The PDK used here is ASAP7 with modified .lib files: the timing, capacitance and power values were changed, while the .lef, .gds and wire RC files are unchanged. All results below are for the modified .lib, and differ from what the original PDK gives.

### config.mk
export PLATFORM = asap7
export DESIGN_NAME = prbs7_lfsr
export DESIGN_NICKNAME = d
export VERILOG_FILES = /design/src/rtl/prbs_pkg.sv /design/src/rtl/prbs7_lfsr.sv
export SDC_FILE = /design/constraint.sdc
export NUM_CORES = 1
export LEC_CHECK = 0
export BUFFER_PORTS_ARGS = -buffer_cell BUFx2_ASAP7_75t_R
export CAP_MARGIN = 30
export CORE_AREA = 1 1 5.1 5.3
export CORNER = TC
export CTS_BUF_LIST = BUFx4_ASAP7_75t_R BUFx8_ASAP7_75t_R
export DETAILED_ROUTE_END_ITERATION = 10
export DIE_AREA = 0 0 6.1 6.3
export PLACE_DENSITY = 0.77
export SYNTH_ARGS = -nofsm -noshare
export SYNTH_HDL_FRONTEND = slang
export SYNTH_SLANG_ARGS = --single-unit
export TC_NLDM_LIB_FILES = /design/modified/asap7sc7p5t_AO_RVT_TT_nldm_211120.lib /design/modified/asap7sc7p5t_INVBUF_RVT_TT_nldm_220122.lib /design/modified/asap7sc7p5t_OA_RVT_TT_nldm_211120.lib /design/modified/asap7sc7p5t_SIMPLE_RVT_TT_nldm_211120.lib /design/modified/asap7sc7p5t_SEQ_RVT_TT_nldm_220123.lib
### constraint.sdc
# times in ps, capacitances in fF
create_clock -name clk -period 260 [get_ports clk]
set_clock_uncertainty 10 [all_clocks]
set_input_delay 39 -clock clk [delete_from_list [all_inputs] [get_ports clk]]
set_output_delay 39 -clock clk [all_outputs]
set_load 3 [all_outputs]
### src/rtl/prbs_pkg.sv
// Shared PRBS7 (x^7 + x^6 + 1) definitions for the shift-register generator and checker.
// Provides the checker state encoding, tap positions, register length and the feedback function.
package prbs_pkg;

    localparam int unsigned PRBS7_LEN   = 7;
    localparam int unsigned PRBS7_TAP_A = 6;
    localparam int unsigned PRBS7_TAP_B = 5;

    typedef enum logic [1:0] {
        SEED   = 2'd0,
        VERIFY = 2'd1,
        LOCKED = 2'd2
    } chk_state_t;

    // Next PRBS7 bit predicted from a history whose newest bit sits in bit 0.
    function automatic logic prbs7_fb(input logic [PRBS7_LEN-1:0] s);
        return s[PRBS7_TAP_A] ^ s[PRBS7_TAP_B];
    endfunction

endpackage

### src/rtl/prbs7_lfsr.sv
// 7-bit PRBS7 shift/feedback cell.
// Generator mode (self_sync=0): shifts its own feedback bit in on each advance.
// Self-synchronising mode (self_sync=1): shifts ext_bit in, pred_c predicts the next bit.
// Ports:
//   clk, rst_n   clock, asynchronous active-low reset
//   clear        synchronous zero of the history (highest priority)
//   load         synchronous parallel load of load_val
//   load_val     value for load
//   advance      shift one bit in this cycle
//   self_sync    select ext_bit (1) or internal feedback (0) as the shifted-in bit
//   ext_bit      external bit for self-synchronising mode
//   state        current history, newest bit in state[0]
//   pred_c       combinational prediction of the next bit
module prbs7_lfsr
    import prbs_pkg::*;
(
    input  logic                 clk,
    input  logic                 rst_n,
    input  logic                 clear,
    input  logic                 load,
    input  logic [PRBS7_LEN-1:0] load_val,
    input  logic                 advance,
    input  logic                 self_sync,
    input  logic                 ext_bit,
    output logic [PRBS7_LEN-1:0] state,
    output logic                 pred_c
);

    assign pred_c = prbs7_fb(state);

    // History register: newest bit enters at bit 0.
    always_ff @(posedge clk or negedge rst_n) begin
        if (!rst_n) begin
            state <= '0;
        end else if (clear) begin
            state <= '0;
        end else if (load) begin
            state <= load_val;
        end else if (advance) begin
            state <= {state[PRBS7_LEN-2:0], (self_sync ? ext_bit : pred_c)};
        end
    end

endmodule

### asap7_excerpts/config.mk
# From asap7/config.mk (excerpt)
# The design's config.mk overrides what is set with ?=.
export DONT_USE_CELLS          = *x1p*_ASAP7* *xp*_ASAP7*
export DONT_USE_CELLS          += SDF* ICG*
export MIN_ROUTING_LAYER       ?= M2
export MIN_CLK_ROUTING_LAYER   ?= M4
export MAX_ROUTING_LAYER       ?= M7
### asap7_excerpts/tech.lef
# From asap7/lef/asap7_tech_1x_201209.lef (excerpt)
LAYER M1
  TYPE ROUTING ;
  DIRECTION VERTICAL ;
  PITCH 0.036 ;
  WIDTH 0.018 ;
END M1
LAYER M2
  TYPE ROUTING ;
  DIRECTION HORIZONTAL ;
  WIDTH 0.018 ;
  PITCH 0.045 0.036 ;
END M2
LAYER M3
  TYPE ROUTING ;
  DIRECTION VERTICAL ;
  PITCH 0.036 ;
  WIDTH 0.018 ;
END M3
LAYER M4
  TYPE ROUTING ;
  DIRECTION HORIZONTAL ;
  PITCH 0.048 ;
  WIDTH 0.024 ;
END M4
LAYER M5
  TYPE ROUTING ;
  DIRECTION VERTICAL ;
  PITCH 0.048 ;
  WIDTH 0.024 ;
END M5
LAYER M6
  TYPE ROUTING ;
  DIRECTION HORIZONTAL ;
  PITCH 0.064 ;
  WIDTH 0.032 ;
END M6
LAYER M7
  TYPE ROUTING ;
  DIRECTION VERTICAL ;
  PITCH 0.064 ;
  WIDTH 0.032 ;
  TYPE ROUTING ;
  DIRECTION VERTICAL ;
END M7
# From asap7/lef/asap7sc7p5t_28_R_1x_220121a.lef (excerpt)
SITE asap7sc7p5t
  CLASS CORE ;
  SIZE 0.054 BY 0.270 ;
END asap7sc7p5t
### asap7_excerpts/setRC.tcl
# From asap7/setRC.tcl (excerpt)
# kohm/um and fF/um, for estimates until the routed wires are extracted.
set_layer_rc -layer M2 -resistance 4.62311E-02 -capacitance 1.84542E-01
set_layer_rc -layer M3 -resistance 3.63251E-02 -capacitance 1.53955E-01
set_layer_rc -layer M4 -resistance 2.03083E-02 -capacitance 1.89434E-01
set_layer_rc -layer M5 -resistance 1.93005E-02 -capacitance 1.71593E-01
set_layer_rc -layer M6 -resistance 1.18619E-02 -capacitance 1.76146E-01
set_layer_rc -layer M7 -resistance 1.25311E-02 -capacitance 1.47030E-01
set_wire_rc -signal -resistance 3.23151E-02 -capacitance 1.73323E-01
set_wire_rc -clock -resistance 5.13971E-02 -capacitance 1.44549E-01
### asap7_excerpts/modified/cells.lib
/* modified .lib: these are not the original PDK's values */
/* Excerpt of the modified library that the flow read. Cells: for some kinds of gate, the type with
   the most instances after synthesis of the first run. It also covers part of the worst setup path
   after layout of the first run. Some of that path's arcs have their delay table, with only the
   index points near the path's slews and loads. The other tables are samples, cut to their first
   index points. All files have the units and conditions of the first. Other cells, attributes and
   tables are omitted. */
/* /design/modified/asap7sc7p5t_AO_RVT_TT_nldm_211120.lib (modified) */
library (asap7sc7p5t_AO_RVT_TT_nldm_211120) {
  delay_model : table_lookup;
  capacitive_load_unit (1,ff);
  leakage_power_unit : "1pW";
  time_unit : "1ps";
  voltage_unit : "1V";
  nom_voltage : 0.7;
  lu_table_template (delay_template_7x7_x1) {
    variable_1 : input_net_transition;
    variable_2 : total_output_net_capacitance;
  }
  cell (AO21x1_ASAP7_75t_R) {
    area : 0.08748;
    leakage_power () {
      value : 126.186;
    }
    pin (Y) {
      direction : output;
      function : "(A1 * A2) + (B)";
      max_capacitance : 46.08;
      timing () {
        related_pin : "A1";
        timing_sense : positive_unate;
        timing_type : combinational;
        cell_rise (delay_template_7x7_x1) {
          index_1 ("5, 10");
          index_2 ("0.72, 1.44, 2.88");
          values ( \
            "23.3916, 27.9828, 36.3254", \
            "24.9459, 29.5349, 37.8699" \
          );
        }
      }
    }
    pin (A1) {
      direction : input;
      capacitance : 0.556025;
      rise_capacitance : 0.556025;
      fall_capacitance : 0.547479;
    }
    pin (A2) {
      direction : input;
      capacitance : 0.57002;
      rise_capacitance : 0.57002;
      fall_capacitance : 0.56961;
    }
    pin (B) {
      direction : input;
      capacitance : 0.570737;
      rise_capacitance : 0.56451;
      fall_capacitance : 0.570737;
    }
  }
}
/* /design/modified/asap7sc7p5t_INVBUF_RVT_TT_nldm_220122.lib (modified) */
library (asap7sc7p5t_INVBUF_RVT_TT_nldm_211120) {
  lu_table_template (delay_template_7x7_x1) {
    variable_1 : input_net_transition;
    variable_2 : total_output_net_capacitance;
  }
  cell (BUFx3_ASAP7_75t_R) {
    area : 0.08748;
    leakage_power () {
      value : 204.636;
    }
    pin (Y) {
      direction : output;
      function : "A";
      max_capacitance : 92.16;
      timing () {
        related_pin : "A";
        timing_sense : positive_unate;
        timing_type : combinational;
        cell_rise (delay_template_7x7_x1) {
          index_1 ("10, 20, 40");
          index_2 ("2.88, 5.76");
          values ( \
            "22.4286, 27.2801", \
            "26.1862, 31.0051", \
            "32.2793, 37.1789" \
          );
        }
        cell_fall (delay_template_7x7_x1) {
          index_1 ("20, 40");
          index_2 ("1.44, 2.88, 5.76");
          values ( \
            "25.3259, 27.8719, 32.1687", \
            "32.4629, 35.1412, 39.5806" \
          );
        }
      }
    }
    pin (A) {
      direction : input;
      capacitance : 0.837355;
      rise_capacitance : 0.837355;
      fall_capacitance : 0.837323;
    }
  }
  cell (INVx1_ASAP7_75t_R) {
    area : 0.04374;
    leakage_power () {
      value : 84.412;
    }
    pin (Y) {
      direction : output;
      function : "!A";
      max_capacitance : 46.08;
      timing () {
        related_pin : "A";
        timing_sense : negative_unate;
        timing_type : combinational;
        cell_rise (delay_template_7x7_x1) {
          index_1 ("10, 20");
          index_2 ("1.44, 2.88, 5.76");
          values ( \
            "12.5452, 18.6979, 31.037", \
            "16.4901, 22.8578, 35.0541" \
          );
        }
      }
    }
    pin (A) {
      direction : input;
      capacitance : 0.657124;
      rise_capacitance : 0.657124;
      fall_capacitance : 0.656826;
    }
  }
}
/* /design/modified/asap7sc7p5t_OA_RVT_TT_nldm_211120.lib (modified) */
library (asap7sc7p5t_OA_RVT_TT_nldm_211120) {
  lu_table_template (delay_template_7x7_x1) {
    variable_1 : input_net_transition;
    variable_2 : total_output_net_capacitance;
  }
  power_lut_template (power_template_7x7_x1) {
    variable_1 : input_transition_time;
    variable_2 : total_output_net_capacitance;
  }
  cell (OA211x2_ASAP7_75t_R) {
    area : 0.11664;
    leakage_power () {
      value : 253.514;
    }
    pin (Y) {
      direction : output;
      function : "(A1 * B * C) + (A2 * B * C)";
      max_capacitance : 92.16;
      timing () {
        related_pin : "A1";
        timing_sense : positive_unate;
        timing_type : combinational;
        cell_rise (delay_template_7x7_x1) {
          index_1 ("5, 10");
          index_2 ("1.44, 2.88, 5.76");
          values ( \
            "34.9059, 40.461, 49.7358", \
            "36.7755, 42.3376, 51.6014" \
          );
        }
      }
      internal_power () {
        related_pin : "C";
        when : "(!A1 * A2 * B)";
        rise_power (power_template_7x7_x1) {
          index_1 ("5, 10");
          index_2 ("1.44, 2.88, 5.76");
          values ( \
            "0.136838, 0.141333, 0.147076", \
            "0.135405, 0.140001, 0.146138" \
          );
        }
      }
    }
    pin (A1) {
      direction : input;
      capacitance : 0.590591;
      rise_capacitance : 0.584579;
      fall_capacitance : 0.590591;
    }
    pin (A2) {
      direction : input;
      capacitance : 0.625459;
      rise_capacitance : 0.625148;
      fall_capacitance : 0.625459;
    }
    pin (B) {
      direction : input;
      capacitance : 0.476513;
      rise_capacitance : 0.476513;
      fall_capacitance : 0.468934;
    }
    pin (C) {
      direction : input;
      capacitance : 0.489389;
      rise_capacitance : 0.489389;
      fall_capacitance : 0.478986;
    }
  }
}
/* /design/modified/asap7sc7p5t_SIMPLE_RVT_TT_nldm_211120.lib (modified) */
library (asap7sc7p5t_SIMPLE_RVT_TT_nldm_211120) {
  lu_table_template (delay_template_7x7_x1) {
    variable_1 : input_net_transition;
    variable_2 : total_output_net_capacitance;
  }
  power_lut_template (power_template_7x7_x1) {
    variable_1 : input_transition_time;
    variable_2 : total_output_net_capacitance;
  }
  cell (AND2x2_ASAP7_75t_R) {
    area : 0.08748;
    leakage_power () {
      value : 170.756;
    }
    pin (Y) {
      direction : output;
      function : "(A * B)";
      max_capacitance : 92.16;
      timing () {
        related_pin : "A";
        timing_sense : positive_unate;
        timing_type : combinational;
        cell_rise (delay_template_7x7_x1) {
          index_1 ("5, 10");
          index_2 ("1.44, 2.88, 5.76");
          values ( \
            "16.2859, 19.289, 24.5067", \
            "17.3011, 20.2952, 25.5329" \
          );
        }
      }
      internal_power () {
        related_pin : "B";
        rise_power (power_template_7x7_x1) {
          index_1 ("5, 10, 20");
          index_2 ("1.44, 2.88, 5.76");
          values ( \
            "0.245136, 0.256234, 0.267597", \
            "0.240401, 0.251377, 0.263001", \
            "0.231872, 0.238242, 0.24838" \
          );
        }
      }
    }
    pin (A) {
      direction : input;
      capacitance : 0.517159;
      rise_capacitance : 0.517159;
      fall_capacitance : 0.50301;
    }
    pin (B) {
      direction : input;
      capacitance : 0.563165;
      rise_capacitance : 0.562847;
      fall_capacitance : 0.563165;
    }
  }
  cell (NAND2x1_ASAP7_75t_R) {
    area : 0.08748;
    leakage_power () {
      value : 101.271;
    }
    pin (Y) {
      direction : output;
      function : "(!A) + (!B)";
      max_capacitance : 46.08;
      timing () {
        related_pin : "A";
        timing_sense : negative_unate;
        timing_type : combinational;
        cell_rise (delay_template_7x7_x1) {
          index_1 ("5, 10, 20");
          index_2 ("0.72, 1.44, 2.88");
          values ( \
            "14.6317, 18.8112, 26.9631", \
            "17.0504, 21.3671, 29.4918", \
            "22.2085, 26.4438, 34.6692" \
          );
        }
      }
    }
    pin (A) {
      direction : input;
      capacitance : 0.970379;
      rise_capacitance : 0.970379;
      fall_capacitance : 0.934892;
    }
    pin (B) {
      direction : input;
      capacitance : 0.970524;
      rise_capacitance : 0.969066;
      fall_capacitance : 0.970524;
    }
  }
  cell (OR2x2_ASAP7_75t_R) {
    area : 0.08748;
    leakage_power () {
      value : 217.77;
    }
    pin (Y) {
      direction : output;
      function : "(A) + (B)";
      max_capacitance : 92.16;
      timing () {
        related_pin : "A";
        timing_sense : positive_unate;
        timing_type : combinational;
        cell_rise (delay_template_7x7_x1) {
          index_1 ("5, 10");
          index_2 ("1.44, 2.88, 5.76");
          values ( \
            "19.9984, 23.645, 30.1682", \
            "21.9053, 25.569, 32.0953" \
          );
        }
      }
    }
    pin (A) {
      direction : input;
      capacitance : 0.491515;
      rise_capacitance : 0.480594;
      fall_capacitance : 0.491515;
    }
    pin (B) {
      direction : input;
      capacitance : 0.505141;
      rise_capacitance : 0.505141;
      fall_capacitance : 0.503972;
    }
  }
  cell (TIEHIx1_ASAP7_75t_R) {
    area : 0.04374;
    leakage_power () {
      value : 1.55199;
    }
    pin (H) {
      direction : output;
      function : "1";
    }
  }
  cell (XOR2x2_ASAP7_75t_R) {
    area : 0.16038;
    leakage_power () {
      value : 394.837;
    }
    pin (Y) {
      direction : output;
      function : "(A * !B) + (!A * B)";
      max_capacitance : 92.16;
      timing () {
        related_pin : "A";
        timing_sense : positive_unate;
        timing_type : combinational;
        when : "!B";
        cell_rise (delay_template_7x7_x1) {
          index_1 ("5, 10, 20");
          index_2 ("1.44, 2.88, 5.76");
          values ( \
            "24.1892, 28.2916, 35.3224", \
            "25.4559, 29.5555, 36.5862", \
            "27.8047, 31.8852, 38.8913" \
          );
        }
      }
    }
    pin (A) {
      direction : input;
      capacitance : 0.948462;
      rise_capacitance : 0.864321;
      fall_capacitance : 0.948462;
    }
    pin (B) {
      direction : input;
      capacitance : 1.00119;
      rise_capacitance : 1.00119;
      fall_capacitance : 0.993267;
    }
  }
}
/* /design/modified/asap7sc7p5t_SEQ_RVT_TT_nldm_220123.lib (modified) */
library (asap7sc7p5t_SEQ_RVT_TT_nldm_220123) {
  lu_table_template (delay_template_7x7) {
    variable_1 : input_net_transition;
    variable_2 : total_output_net_capacitance;
  }
  power_lut_template (passive_power_template_7x1) {
    variable_1 : input_transition_time;
  }
  cell (DFFASRHQNx1_ASAP7_75t_R) {
    area : 0.37908;
    leakage_power () {
      value : 282.784;
    }
    pin (QN) {
      direction : output;
      function : "IQN";
      max_capacitance : 46.08;
      timing () {
        related_pin : "CLK";
        timing_sense : non_unate;
        timing_type : rising_edge;
        cell_fall (delay_template_7x7) {
          index_1 ("10, 20");
          index_2 ("1.44, 2.88");
          values ( \
            "71.2309, 82.045", \
            "75.2281, 86.0444" \
          );
        }
      }
    }
    pin (CLK) {
      direction : input;
      capacitance : 0.518447;
      rise_capacitance : 0.518447;
      fall_capacitance : 0.516428;
      internal_power () {
        when : "(!D * !RESETN * !SETN * !QN)";
        rise_power (passive_power_template_7x1) {
          index_1 ("5, 10");
          values ( \
            "0.339108, 0.335417" \
          );
        }
      }
    }
    pin (D) {
      direction : input;
      capacitance : 0.62908;
      rise_capacitance : 0.62908;
      fall_capacitance : 0.625806;
    }
    pin (RESETN) {
      direction : input;
      capacitance : 0.828565;
      rise_capacitance : 0.828565;
      fall_capacitance : 0.825803;
    }
    pin (SETN) {
      direction : input;
      capacitance : 1.20898;
      rise_capacitance : 1.20651;
      fall_capacitance : 1.20898;
    }
    ff (IQN,IQNN) {
      clear : "!SETN";
      clocked_on : "CLK";
      next_state : "!D";
      preset : "!RESETN";
    }
  }
}
# results with the modified .lib
# Cells and area after synthesis of the first run, for the excerpt's cell types
synth_cells_by_type:
  columns: ["lib_cell", "n", "area_um2"]
  rows:
  - ["INVx1", 11, 0.481]
  - ["DFFASRHQNx1", 7, 2.654]
  - ["OA211x2", 7, 0.816]
  - ["AND2x2", 6, 0.525]
  - ["AO21x1", 6, 0.525]
  - ["NAND2x1", 6, 0.525]
  - ["XOR2x2", 1, 0.160]
  - ["BUFx3", 1, 0.087]
  - ["OR2x2", 1, 0.087]
  - ["TIEHIx1", 1, 0.044]
  - ["other types (2)", 2, 0.248]
  - ["total", 49, 6.153]

# Worst setup path after layout of the first run, arc by arc
# Extracted parasitics: loads include the wires, and delays are computed at the effective capacitance, not at the whole load.
layout_launch:
  path_kind: "register to output"
  launch_clk_at_ps: 54.7
layout_arcs:
  columns: ["lib_cell", "pins", "edge_in_out", "wire_delay_in_ps", "in_slew_ps", "output_load_fF", "cell_delay_ps"]
  rows:
  - ["DFFASRHQNx1", "CLK to QN", "rise to fall", 0.0, 15.6, 1.94, 77.1]
  - ["BUFx3", "A to Y", "fall to fall", 0.1, 38.0, 1.79, 32.3]
  - ["INVx1", "A to Y", "fall to rise", 0.1, 11.3, 1.63, 13.8]
  - ["BUFx3", "A to Y", "rise to rise", 0.1, 19.1, 3.25, 26.3]
layout_capture:
  arrival_time_ps: 205.1
  t_required_ps: 211.0
  slack_ps: 5.9

# results with the modified .lib
==> results of run 1 <==
-- cell type report --
class | instances | area [um^2] | share of cell area (%)
Timing Repair Buffer | 24 | 1.779 | 19.06
Multi-Input combinational cell | 29 | 2.887 | 30.94
Clock buffer | 3 | 0.3062 | 3.281
Sequential cell | 7 | 2.654 | 28.44
Tie cell | 7 | 0.3062 | 3.281
Clock inverter | 1 | 0.04374 | 0.4688
Tap cell | 30 | 0.8748 | 9.375
Inverter | 11 | 0.4811 | 5.156
-- repair_timing --
item                                    4_1_cts  5_1_grt
gates resized for setup                       0        1
hold endpoints to repair                      7        0
hold buffers                                  2        0
setup buffers                                 0        0
endpoints found under the setup margin        0        1
-- synth_stat cells (all sizes together) --
master	n	area (um^2)
INV	11	0.4811
DFFASRHQN	7	2.654
OA211	7	0.8165
AND2	6	0.5249
AO21	6	0.5249
NAND2	6	0.5249
AO221	1	0.1458
BUF	1	0.08748
OA21	1	0.1021
OR2	1	0.08748
TIEHI	1	0.04374
XOR2	1	0.1604
-- through the flow --
| stage | worst slack, ps | area (um^2) | hold slack [ps] | instances |
|---|---|---|---|---|
| finish | 5.936 | 9.331 | 4.855 | 112 |
| global route | 0.2855 | 9.331 | 5.891 | 112 |
| CTS | 3.551 | 9.317 | 5.760 | 112 |
| detailed placement | 15.77 | 8.821 | 27.96 | 106 |
| global placement | 19.01 | 8.821 | 27.68 | 106 |
| floorplan | 3.019 | 6.415 | 3.817 | 55 |
-- power groups by stage --
stage	clock network, W	registers [W]	logic, W
floorplan	0	0.0000329	0.0000161
global placement	0	0.0000329	0.0000239
detailed placement	0	0.0000329	0.0000241
CTS	0.0000296	0.0000323	0.0000246
global route	0.0000310	0.0000324	0.0000259
finish	0.0000295	0.0000323	0.0000246
-- worst max-delay path, cell delays in order (launching register included) --
cell and delay [ps]:
DFFASRHQNx1_ASAP7_75t_R 77, BUFx3_ASAP7_75t_R 32, INVx1_ASAP7_75t_R 14, BUFx3_ASAP7_75t_R 26
-- cell families (layout without fill, tap and decap cells) --
family	after synthesis	in the layout
buffers and inverters	12	39
xor gates and xnor gates	1	1
and+or+nand+nor	13	13
DFF	7	7
AOI/OAI and AO/OA	15	15
other	1	7
-- routing by layer --
| metal | wire, um | up-vias |
|---|---|---|
| M7 | 0 | - |
| M6 | 0 | 0 |
| M5 | 8 | 0 |
| M4 | 17 | 10 |
| M3 | 59 | 36 |
| M2 | 48 | 280 |
| M1 | - | 216 |
-- path summary, 6_finish.rpt --
kind,cells past startpoint,to,slack (ps)
max reg2reg,4,state[0]$_DFFE_PN0P_,18
min in group clk,3,state[6]$_DFFE_PN0P_,12
max,3,state[5],6
max in group asynchronous,3,state[4]$_DFFE_PN0P_,219
min reg2reg,4,state[3]$_DFFE_PN0P_,142
min,3,state[0]$_DFFE_PN0P_,5
==> impl_metrics.sql, run 1 <==
INSERT INTO impl_metrics (metric_group, metric, value, unit) VALUES
('drt', 'detailroute.via_count', '542', ''),
('clock_network', 'cts_made_buffers', '3', ''),
('timing', 'relSlewSlack', '77.99', '%'),
('drt', 'detail_route.first_pass.iterations', '2', ''),
('global_route', 'groute.usage.overall', '4.822', '%'),
('drt', 'totalWireLength', '134', 'um'),
('floorplan', 'floorplan.core_area', '16.40', 'um^2'),
('drt', 'drc_errors', '0', ''),
('power_and_ir_drop', 'power_switching_share', '32.81', '%'),
('synth', 'synth_fa_ha_area_share', '0', '%'),
('timing', 'min_period', '254.1', 'ps'),
('synth', 'synth-warning-count', '1', ''),
('timing', 'report.final.setup_viol', '0', ''),
('setup_path', 'crit_fanout', '2', ''),
('clock_network', 'clk_latency', '55', 'ps'),
('placed_design', 'place.gp.congestion', '0.4583', ''),
('global_route', 'global_route.usage.m2', '9.138', '%'),
('floorplan', 'rows', '15', ''),
('power_and_ir_drop', 'sequentialPowerShare', '37.4', '%'),
('synth', 'netlist-cell-type-count', '12', ''),
('clock_network', 'cts.clk_slew.worst_paths', '16', 'ps'),
('timing', 'finalMaxSlewViolations', '0', ''),
('global_route', 'grt.overflow.total', '0', ''),
('outcome', 'outcome', 'complete, no violations', ''),
('clock_network', 'clock_root_buffer', 'BUFx4_ASAP7_75t_R', ''),
('synth', 'synth.avg_cell_area', '0.1256', 'um^2'),
('setup_path', 'setup.worst_path.end_class', 'output port', ''),
('placed_design', 'io_buffers', '21', ''),
('setup_path', 'timing.critical_path.from', 'state[5]$_DFFE_PN0P_', ''),
('setup_path', 'worstReg2RegStart', 'state[5]$_DFFE_PN0P_', ''),
('global_route', 'grt_pass1_vias', '587', ''),
('power_and_ir_drop', 'p_leak', '7.250', 'nW'),
('global_route', 'layer_carrying_the_most_global_route_usage', 'M2', ''),
('power_and_ir_drop', 'share_comb_of_total_power', '28.5', '%'),
('synth', 'synth_xor_xnor_area_share', '2.607', '%'),
('setup_path', 'worst-setup-path-type', 'reg -> out', ''),
('power_and_ir_drop', 'ir_worst_vdd', '2.203', 'mV'),
('timing', 'setup_tns', '0', 'ps'),
('clock_network', 'htree_num_levels', '1', ''),
('setup_path', 'cp-start-kind', 'flop', ''),
('timing', 'fmax', '3936', 'MHz'),
('floorplan', 'fp.dieW', '6.100', 'um'),
('cells_and_area', 'registers.top_by_ff_count', 'state', ''),
('cells_and_area', 'max_reg_flops', '7', ''),
('cells_and_area', 'layout.nets', '97', ''),
('floorplan', 'die_area', '38.43', 'um^2'),
('cells_and_area', 'layout_top_registers', 'state x7', ''),
('power_and_ir_drop', 'power_per_cell_area', '9250', 'nW/um^2'),
('floorplan', 'ioPinCount', '22', ''),
('timing', 'timing_worst_slew_pin_value', '70.44', 'ps'),
('cells_and_area', 'fillers', '110', ''),
('hold_path', 'hold_class', 'in -> async', ''),
('synth', 'synth-compound-area-share', '25.83', '%'),
('cells_and_area', 'leading_cell_type_in_the_layout_fill_and_taps_excluded', 'BUFx2_ASAP7_75t_R', ''),
('synth', 'synth_simple_gate_area_share', '18.48', '%'),
('cells_and_area', 'share_of_cells_above_drive_strength_1', '52.44', '%'),
('cells_and_area', 'antenna_cells_inserted', '0', ''),
('clock_network', 'cts_num_sinks', '7', ''),
('power_and_ir_drop', 'power.clock.fraction', '34.1', '%'),
('cells_and_area', 'final_core_utilization', '56.89', '%'),
('global_route', 'm4_use_gr', '3.555', '%'),
('global_route', 'grt_util_m3', '8.788', '%'),
('power_and_ir_drop', 'p_sw', '0.00002832', 'W'),
('synth', 'main_combinational_cell_family_by_area_after_synthesis', 'compound AO/OA/AOI/OAI gates', ''),
('power_and_ir_drop', 'power', '0.00008631', 'W'),
('drt', 'vias_per_cell', '4.839', ''),
('timing', 'report.final.hold_viol_count', '0', ''),
('setup_path', 'required', '211', 'ps'),
('placed_design', 'detailed_place_hpwl', '106.4', 'um'),
('power_and_ir_drop', 'intPower', '0.00005798', 'W'),
('global_route', 'wire_length_of_the_first_global_routing_pass', '230', 'um');
No activity file was read; power rests on OpenSTA's default activity.
==> run 2, diff against run 1 <==
Settings changed: REMOVE_ABC_BUFFERS set to 1.
# results with the modified .lib
==> run 2 against run 1 <==
Register-to-register slack got worse by 2 ps. Flip-flop and latch count unchanged. Utilization increased by 0.53 points. Combinational power about the same. Sequential power about the same. Count of clock-buffer cells in the layout unchanged. Global-route usage decreased by 0.13 points. Setup slack got worse by 0.40 ps.
==> impl_metrics.sql, run 2 (synthesized netlist as in run 1, its figures left out) <==
INSERT INTO impl_metrics (metric_group, metric, value, unit) VALUES
('cells_and_area', 'area.sequential', '2.654', 'um^2'),
('floorplan', 'floorplan.initialDensity', '37.51', '%'),
('cells_and_area', 'registers.top_by_ff_count', 'state', ''),
('drt', 'dr.first_iter.drc_count', '5', ''),
('timing', 'fmax', '3930', 'MHz'),
('timing', 'min_period', '254.5', 'ps'),
('cells_and_area', 'max_reg_flops', '7', ''),
('timing', 'unrepaired_setup_endpoints_after_global_routing', 'false', ''),
('floorplan', 'floorplan.core_area', '16.40', 'um^2'),
('cells_and_area', 'area_delta_synth_final', '53.07', '%'),
('clock_network', 'cts_num_sinks', '7', ''),
('floorplan', 'die_height', '6.300', 'um'),
('setup_path', 'required', '211', 'ps'),
('global_route', 'global_route.usage.m2', '7.277', '%'),
('global_route', 'grt.overflow.total', '0', ''),
('timing', 'layout_worst_path_cycle_share', '97.87', '%'),
('drt', 'vias_per_cell', '4.832', ''),
('global_route', 'layer_carrying_the_most_global_route_usage', 'M3', ''),
('run', 'timing.max_cap.violations', '0', ''),
('setup_path', 'critical_path.top_delay_family', 'flip-flops', ''),
('cells_and_area', 'share_of_cells_above_drive_strength_1', '53.01', '%'),
('clock_network', 'tritoncts', 'built', ''),
('cells_and_area', 'antenna_cells_inserted', '0', ''),
('cells_and_area', 'fillers', '109', ''),
('outcome', 'outcome', 'complete, no violations', ''),
('clock_network', 'clock_root_buffer', 'BUFx4_ASAP7_75t_R', ''),
('power_and_ir_drop', 'power_per_cell_area', '9161', 'nW/um^2'),
('floorplan', 'ioPinCount', '22', ''),
('timing', 'timing_worst_slew_pin_value', '70.35', 'ps'),
('timing', 'finalMaxSlewViolations', '0', ''),
('global_route', 'groute.usage.overall', '4.688', '%'),
('cells_and_area', 'leading_cell_type_in_the_layout_fill_and_taps_excluded', 'BUFx2_ASAP7_75t_R', ''),
('placed_design', 'detailed_place_hpwl', '107.3', 'um'),
('setup_path', 'critPathArrivalTime', '205', 'ps'),
('cells_and_area', 'layout.nets', '98', ''),
('global_route', 'grt_util_m3', '9.113', '%'),
('clock_network', 'cts.clk_slew.worst_paths', '15', 'ps'),
('timing', 'relSlewSlack', '78.01', '%'),
('setup_path', 'setup.worst_path.end_class', 'output port', ''),
('drt', 'route.antenna.remaining_nets', '0', ''),
('drt', 'totalWireLength', '138', 'um'),
('drt', 'drc_errors', '0', ''),
('cells_and_area', 'layout_top_registers', 'state x7', ''),
('placed_design', 'place.gp.congestion', '0.4573', ''),
('drt', 'detail_route.first_pass.iterations', '2', ''),
('placed_design', 'io_buffers', '21', ''),
('setup_path', 'critical_path.n_buffers_inverters', '1', ''),
('setup_path', 'crit_fanout', '2', ''),
('drt', 'wire_per_inst', '1.221', 'um'),
('clock_network', 'clk_latency', '55', 'ps'),
('cells_and_area', 'multi_input_area', '2.887', 'um^2'),
('global_route', 'grt_pass1_vias', '573', ''),
('setup_path', 'ff2ff_path_depth', '4', ''),
('floorplan', 'rows', '15', ''),
('timing', 'report.final.setup_viol', '0', ''),
('clock_network', 'cts_made_buffers', '3', ''),
('drt', 'detailroute.via_count', '546', ''),
('timing', 'report.final.hold_viol_count', '0', ''),
('setup_path', 'cp-start-kind', 'flop', ''),
('floorplan', 'die_area', '38.43', 'um^2'),
('clock_network', 'clockBufferDepth', '2', ''),
('power_and_ir_drop', 'power', '0.00008628', 'W'),
('setup_path', 'critical_path.slowest_cell', 'DFFASRHQNx1_ASAP7_75t_R', ''),
('cells_and_area', 'finalInstanceArea', '9.419', 'um^2'),
('timing', 'setup_tns', '0', 'ps'),
('global_route', 'm4_use_gr', '3.899', '%'),
('cells_and_area', 'final_cell_mix', '22 x BUFx2_ASAP7_75t_R, 12 x INVx1_ASAP7_75t_R, 7 x OA211x2_ASAP7_75t_R, 7 x DFFASRHQNx1_ASAP7_75t_R, 7 x TIEHIx1_ASAP7_75t_R', ''),
('setup_path', 'critical-path-max-stage-delay', '77', 'ps'),
('floorplan', 'fp.dieW', '6.100', 'um'),
('setup_path', 'worstPathCellList', 'XOR2x2, BUFx2', ''),
('global_route', 'pin_count_of_the_biggest_net_entering_global_routing', '15', ''),
('global_route', 'wire_length_of_the_first_global_routing_pass', '218', 'um'),
('setup_path', 'critical_path_depth', '2', ''),
('power_and_ir_drop', 'ir_worst_vdd', '1.994', 'mV'),
('cells_and_area', 'final_core_utilization', '57.42', '%'),
('setup_path', 'worst-setup-path-type', 'reg -> out', ''),
('clock_network', 'htree_num_levels', '1', ''),
('placed_design', 'dpl_cell_area', '8.908', 'um^2'),
('hold_path', 'hold_class', 'in -> async', ''),
('power_and_ir_drop', 'p_leak', '7.352', 'nW');
[run 2: changes by cell type in the layout (fill, tap and decap cells not counted), sizes merged]
cell | before | now
BUF | 27 | 28
[run 2: path summary, 6_finish.rpt]
check / start / end / slack, ps
max in group asynchronous: rst_n / state[6]$_DFFE_PN0P_ / 220
hold / removal: rst_n / state[0]$_DFFE_PN0P_ / 4
min in group clk: clear / state[4]$_DFFE_PN0P_ / 13
setup / recovery: state[5]$_DFFE_PN0P_ / pred_c / 6
hold reg to reg: state[4]$_DFFE_PN0P_ / state[4]$_DFFE_PN0P_ / 142
setup reg to reg: state[5]$_DFFE_PN0P_ / state[0]$_DFFE_PN0P_ / 16
[run 2: power breakdown]
part	switching [W]	internal, W
clock	0.0000136	0.0000156
sequential	0.00000154	0.0000307
combinational	0.0000130	0.0000119
total	0.0000281	0.0000582
[run 2: cell type report]
class | count | share of cell area, %
Sequential cell | 7 | 28.17
Timing Repair Buffer | 25 | 19.81
Inverter | 11 | 5.108
Tie cell | 7 | 3.251
Clock buffer | 3 | 3.251
Tap cell | 30 | 9.288
Clock inverter | 1 | 0.4644
Multi-Input combinational cell | 29 | 30.65
[run 2: repair_timing]
action,CTS,global route
endpoints found under the setup margin,0,1
resized for setup,0,1
hold buffers,2,0
endpoints found under the hold margin,7,0
setup buffers,0,0
[run 2: stage by stage]
step                hold WS (ps)  setup slack [ps]  cells
floorplan                  3.817             3.019     54
global placement           27.02             18.90    107
detailed placement         27.51             14.14    107
CTS                        4.372             2.676    113
global route               4.159             1.150    113
finish                     4.378             5.536    113
[run 2: routing by layer]
metal	part of all wire (%)	wire [um]
M7	0	0
M6	0	0
M5	8.0	11
M4	14	19
M3	49	68
M2	28	39
[run 2: worst register-to-register path: stages (launching register included)]
cell and delay [ps]:
DFFASRHQNx1_ASAP7_75t_R 77, XOR2x2_ASAP7_75t_R 40, OR2x2_ASAP7_75t_R 25, AO221x1_ASAP7_75t_R 38, OA211x2_ASAP7_75t_R 49
==> run 3, diff against run 2 <==
--- a/constraint.sdc
+++ b/constraint.sdc
@@ -5,2 +5,2 @@
 set_output_delay 39 -clock clk [all_outputs]
-set_load 3 [all_outputs]
+set_load 1 [all_outputs]
# results with the modified .lib
==> run 3 against run 2 <==
Setup slack improved by 2.9 ps. Non-clock buffer count unchanged. Flip-flop and latch count did not move. Power is 2.8% lower. Fmax increased by 1.2%. Die area is the same. Cell count unchanged. Global-route usage is the same. Combinational power fell by 9.2%.
==> impl_metrics.sql, run 3 (synthesized netlist as in run 1, its figures left out) <==
INSERT INTO impl_metrics (metric_group, metric, value, unit) VALUES
('floorplan', 'ioPinCount', '22', ''),
('power_and_ir_drop', 'p_leak', '7.306', 'nW'),
('setup_path', 'cp-start-kind', 'flop', ''),
('drt', 'totalWireLength', '136', 'um'),
('drt', 'detailroute.via_count', '544', ''),
('drt', 'vias_per_cell', '4.814', ''),
('timing', 'finalMaxSlewViolations', '0', ''),
('clock_network', 'clk_latency', '55', 'ps'),
('drt', 'dr.first_iter.drc_count', '2', ''),
('setup_path', 'ff2ff_path_depth', '4', ''),
('power_and_ir_drop', 'sequentialPowerShare', '38.5', '%'),
('setup_path', 'rrSetupSlack', '15', 'ps'),
('placed_design', 'dp_slack', '14.14', 'ps'),
('drt', 'detailroute.wirelength.m4', '18', 'um'),
('setup_path', 'critical_path.slowest_cell', 'DFFASRHQNx1_ASAP7_75t_R', ''),
('placed_design', 'detailed_place_hpwl', '107.3', 'um'),
('setup_path', 'critPathArrivalTime', '203', 'ps'),
('clock_network', 'cts_num_sinks', '7', ''),
('clock_network', 'clock_root_buffer', 'BUFx4_ASAP7_75t_R', ''),
('cells_and_area', 'area.sequential', '2.654', 'um^2'),
('global_route', 'grt_pass1_vias', '573', ''),
('power_and_ir_drop', 'power_switching_share', '30.75', '%'),
('setup_path', 'setup.worst_path.end_class', 'output port', ''),
('cells_and_area', 'share_of_cells_above_drive_strength_1', '53.01', '%'),
('global_route', 'pin_count_of_the_biggest_net_entering_global_routing', '15', ''),
('floorplan', 'floorplan.initialDensity', '37.51', '%'),
('timing', 'setup_tns', '0', 'ps'),
('cells_and_area', 'layoutNonFillerInstCount', '113', ''),
('cells_and_area', 'layout_top_registers', 'state x7', ''),
('floorplan', 'fp.dieW', '6.100', 'um'),
('placed_design', 'place.gp.congestion', '0.4573', ''),
('power_and_ir_drop', 'p_sw', '0.00002579', 'W'),
('timing', 'layout_worst_path_cycle_share', '96.74', '%'),
('global_route', 'groute.usage.overall', '4.688', '%'),
('placed_design', 'cell_total_after_placement', '107', ''),
('floorplan', 'die_area', '38.43', 'um^2'),
('cells_and_area', 'final_cell_mix', '23 x BUFx2_ASAP7_75t_R, 12 x INVx1_ASAP7_75t_R, 7 x OA211x2_ASAP7_75t_R, 7 x DFFASRHQNx1_ASAP7_75t_R, 7 x TIEHIx1_ASAP7_75t_R', ''),
('drt', 'wire_per_inst', '1.204', 'um'),
('cells_and_area', 'fillers', '107', ''),
('run', 'timing.max_cap.violations', '0', ''),
('placed_design', 'io_buffers', '21', ''),
('setup_path', 'worst_r2r_endpoint', 'state[0]$_DFFE_PN0P_', ''),
('cells_and_area', 'max_reg_flops', '7', ''),
('clock_network', 'cts.clk_slew.worst_paths', '15', 'ps'),
('setup_path', 'critical-path-max-stage-delay', '77', 'ps'),
('timing', 'report.final.setup_viol', '0', ''),
('cells_and_area', 'registers.top_by_ff_count', 'state', ''),
('cells_and_area', 'multi_input_area', '2.887', 'um^2'),
('drt', 'wl_m2', '40', 'um'),
('timing', 'report.final.hold_viol_count', '0', ''),
('hold_path', 'hold_class', 'in -> async', ''),
('cells_and_area', 'final_core_utilization', '57.33', '%'),
('power_and_ir_drop', 'ir_worst_vdd', '1.975', 'mV'),
('clock_network', 'tritoncts', 'built', ''),
('timing', 'fmax', '3976', 'MHz'),
('clock_network', 'cts.repair.resized', '0', ''),
('cells_and_area', 'layout.nets', '98', ''),
('power_and_ir_drop', 'power.clock.fraction', '34.6', '%'),
('drt', 'route.antenna.remaining_nets', '0', ''),
('power_and_ir_drop', 'share_comb_of_total_power', '26.9', '%'),
('cells_and_area', 'area_delta_synth_final', '52.84', '%'),
('clock_network', 'htree_num_levels', '1', ''),
('placed_design', 'dpl_cell_area', '8.908', 'um^2'),
('cells_and_area', 'antenna_cells_inserted', '0', ''),
('drt', 'detail_route.first_pass.iterations', '2', ''),
('timing', 'timing_worst_slew_pin_value', '69.75', 'ps'),
('timing', 'unrepaired_setup_endpoints_after_global_routing', 'false', ''),
('outcome', 'outcome', 'complete, no violations', ''),
('clock_network', 'post_cts_hold_buffer_count', '2', ''),
('clock_network', 'post-cts-setup-buffers', '0', ''),
('floorplan', 'floorplan.core_area', '16.40', 'um^2'),
('cells_and_area', 'finalInstanceArea', '9.404', 'um^2'),
('floorplan', 'die_height', '6.300', 'um'),
('drt', 'drc_errors', '0', ''),
('timing', 'layout_setup_ws', '8.467', 'ps'),
('timing', 'relSlewSlack', '78.20', '%'),
('drt', 'wl_m3', '66', 'um'),
('setup_path', 'crit_fanout', '2', ''),
('floorplan', 'rows', '15', ''),
('cells_and_area', 'leading_cell_type_in_the_layout_fill_and_taps_excluded', 'BUFx2_ASAP7_75t_R', ''),
('power_and_ir_drop', 'power_per_cell_area', '8917', 'nW/um^2'),
('power_and_ir_drop', 'intPower', '0.00005806', 'W'),
('clock_network', 'clockBufferDepth', '2', ''),
('timing', 'min_period', '251.5', 'ps'),
('setup_path', 'worst-setup-path-type', 'reg -> out', ''),
('setup_path', 'worstPathCellList', 'BUFx3, INVx1, BUFx2', ''),
('global_route', 'wire_length_of_the_first_global_routing_pass', '218', 'um'),
('clock_network', 'cts_made_buffers', '3', ''),
('setup_path', 'worstReg2RegStart', 'state[5]$_DFFE_PN0P_', ''),
('global_route', 'grt.overflow.total', '0', ''),
('setup_path', 'required', '211', 'ps');
## run 3: cell count changes in the layout (fill, tap and decap cells not counted)
cell               before  now
BUFx2_ASAP7_75t_R      22   23
BUFx3_ASAP7_75t_R       3    2
## run 3: how the worst max path moves through the flow
stage / cells past startpoint / start / end / slack, ps
5_1_grt: 3 / state[5]$_DFFE_PN0P_ / state[5] / 4
2_1_floorplan: 4 / state[5]$_DFFE_PN0P_ / state[0]$_DFFE_PN0P_ / 12
3_3_place_gp: 4 / state[5]$_DFFE_PN0P_ / state[0]$_DFFE_PN0P_ / 19
6_report: 3 / state[5]$_DFFE_PN0P_ / state[5] / 8
4_1_cts: 3 / state[5]$_DFFE_PN0P_ / state[5] / 8
3_5_place_dp: 4 / state[5]$_DFFE_PN0P_ / state[0]$_DFFE_PN0P_ / 14
## run 3: cell type report
cell class              count  share of cell area, %
flip-flops and latches      7                  28.22
well taps                  30                  9.302
clock buffers               3                  3.256
clock inverters             1                 0.4651
inverters                  11                  5.116
multi-input cells          29                  30.70
repair buffers             25                  19.69
tie cells                   7                  3.256
## run 3: power groups by stage
stage	clock network [W]	registers, W	logic, W
5_1_grt	0.0000307	0.0000324	0.0000238
4_1_cts	0.0000297	0.0000323	0.0000228
2_1_floorplan	0	0.0000329	0.0000130
6_report	0.0000290	0.0000323	0.0000226
3_5_place_dp	0	0.0000329	0.0000222
3_3_place_gp	0	0.0000328	0.0000220
## run 3: critical path: cells and delay by family, from the launching register on
kind / cells / cell delay, ps
buffers and inverters: 3 / 70
flip-flops: 1 / 77
## run 3: metrics by stage
step,total power (W),hold WS [ps]
final,0.00008385,4.603
after global routing,0.00008688,4.159
after CTS,0.00008473,4.372
after detailed placement,0.00005511,27.51
after global placement,0.00005484,27.02
after floorplan,0.00004591,3.817
## run 3: layer usage
layer | up-vias | track usage (%) | part of all wire, %
M7 | - | 0 | 0
M6 | 0 | 0 | 0
M5 | 0 | 2.938 | 8.1
M4 | 16 | 3.899 | 13
M3 | 36 | 9.113 | 49
M2 | 274 | 7.277 | 29
M1 | 218 | - | -
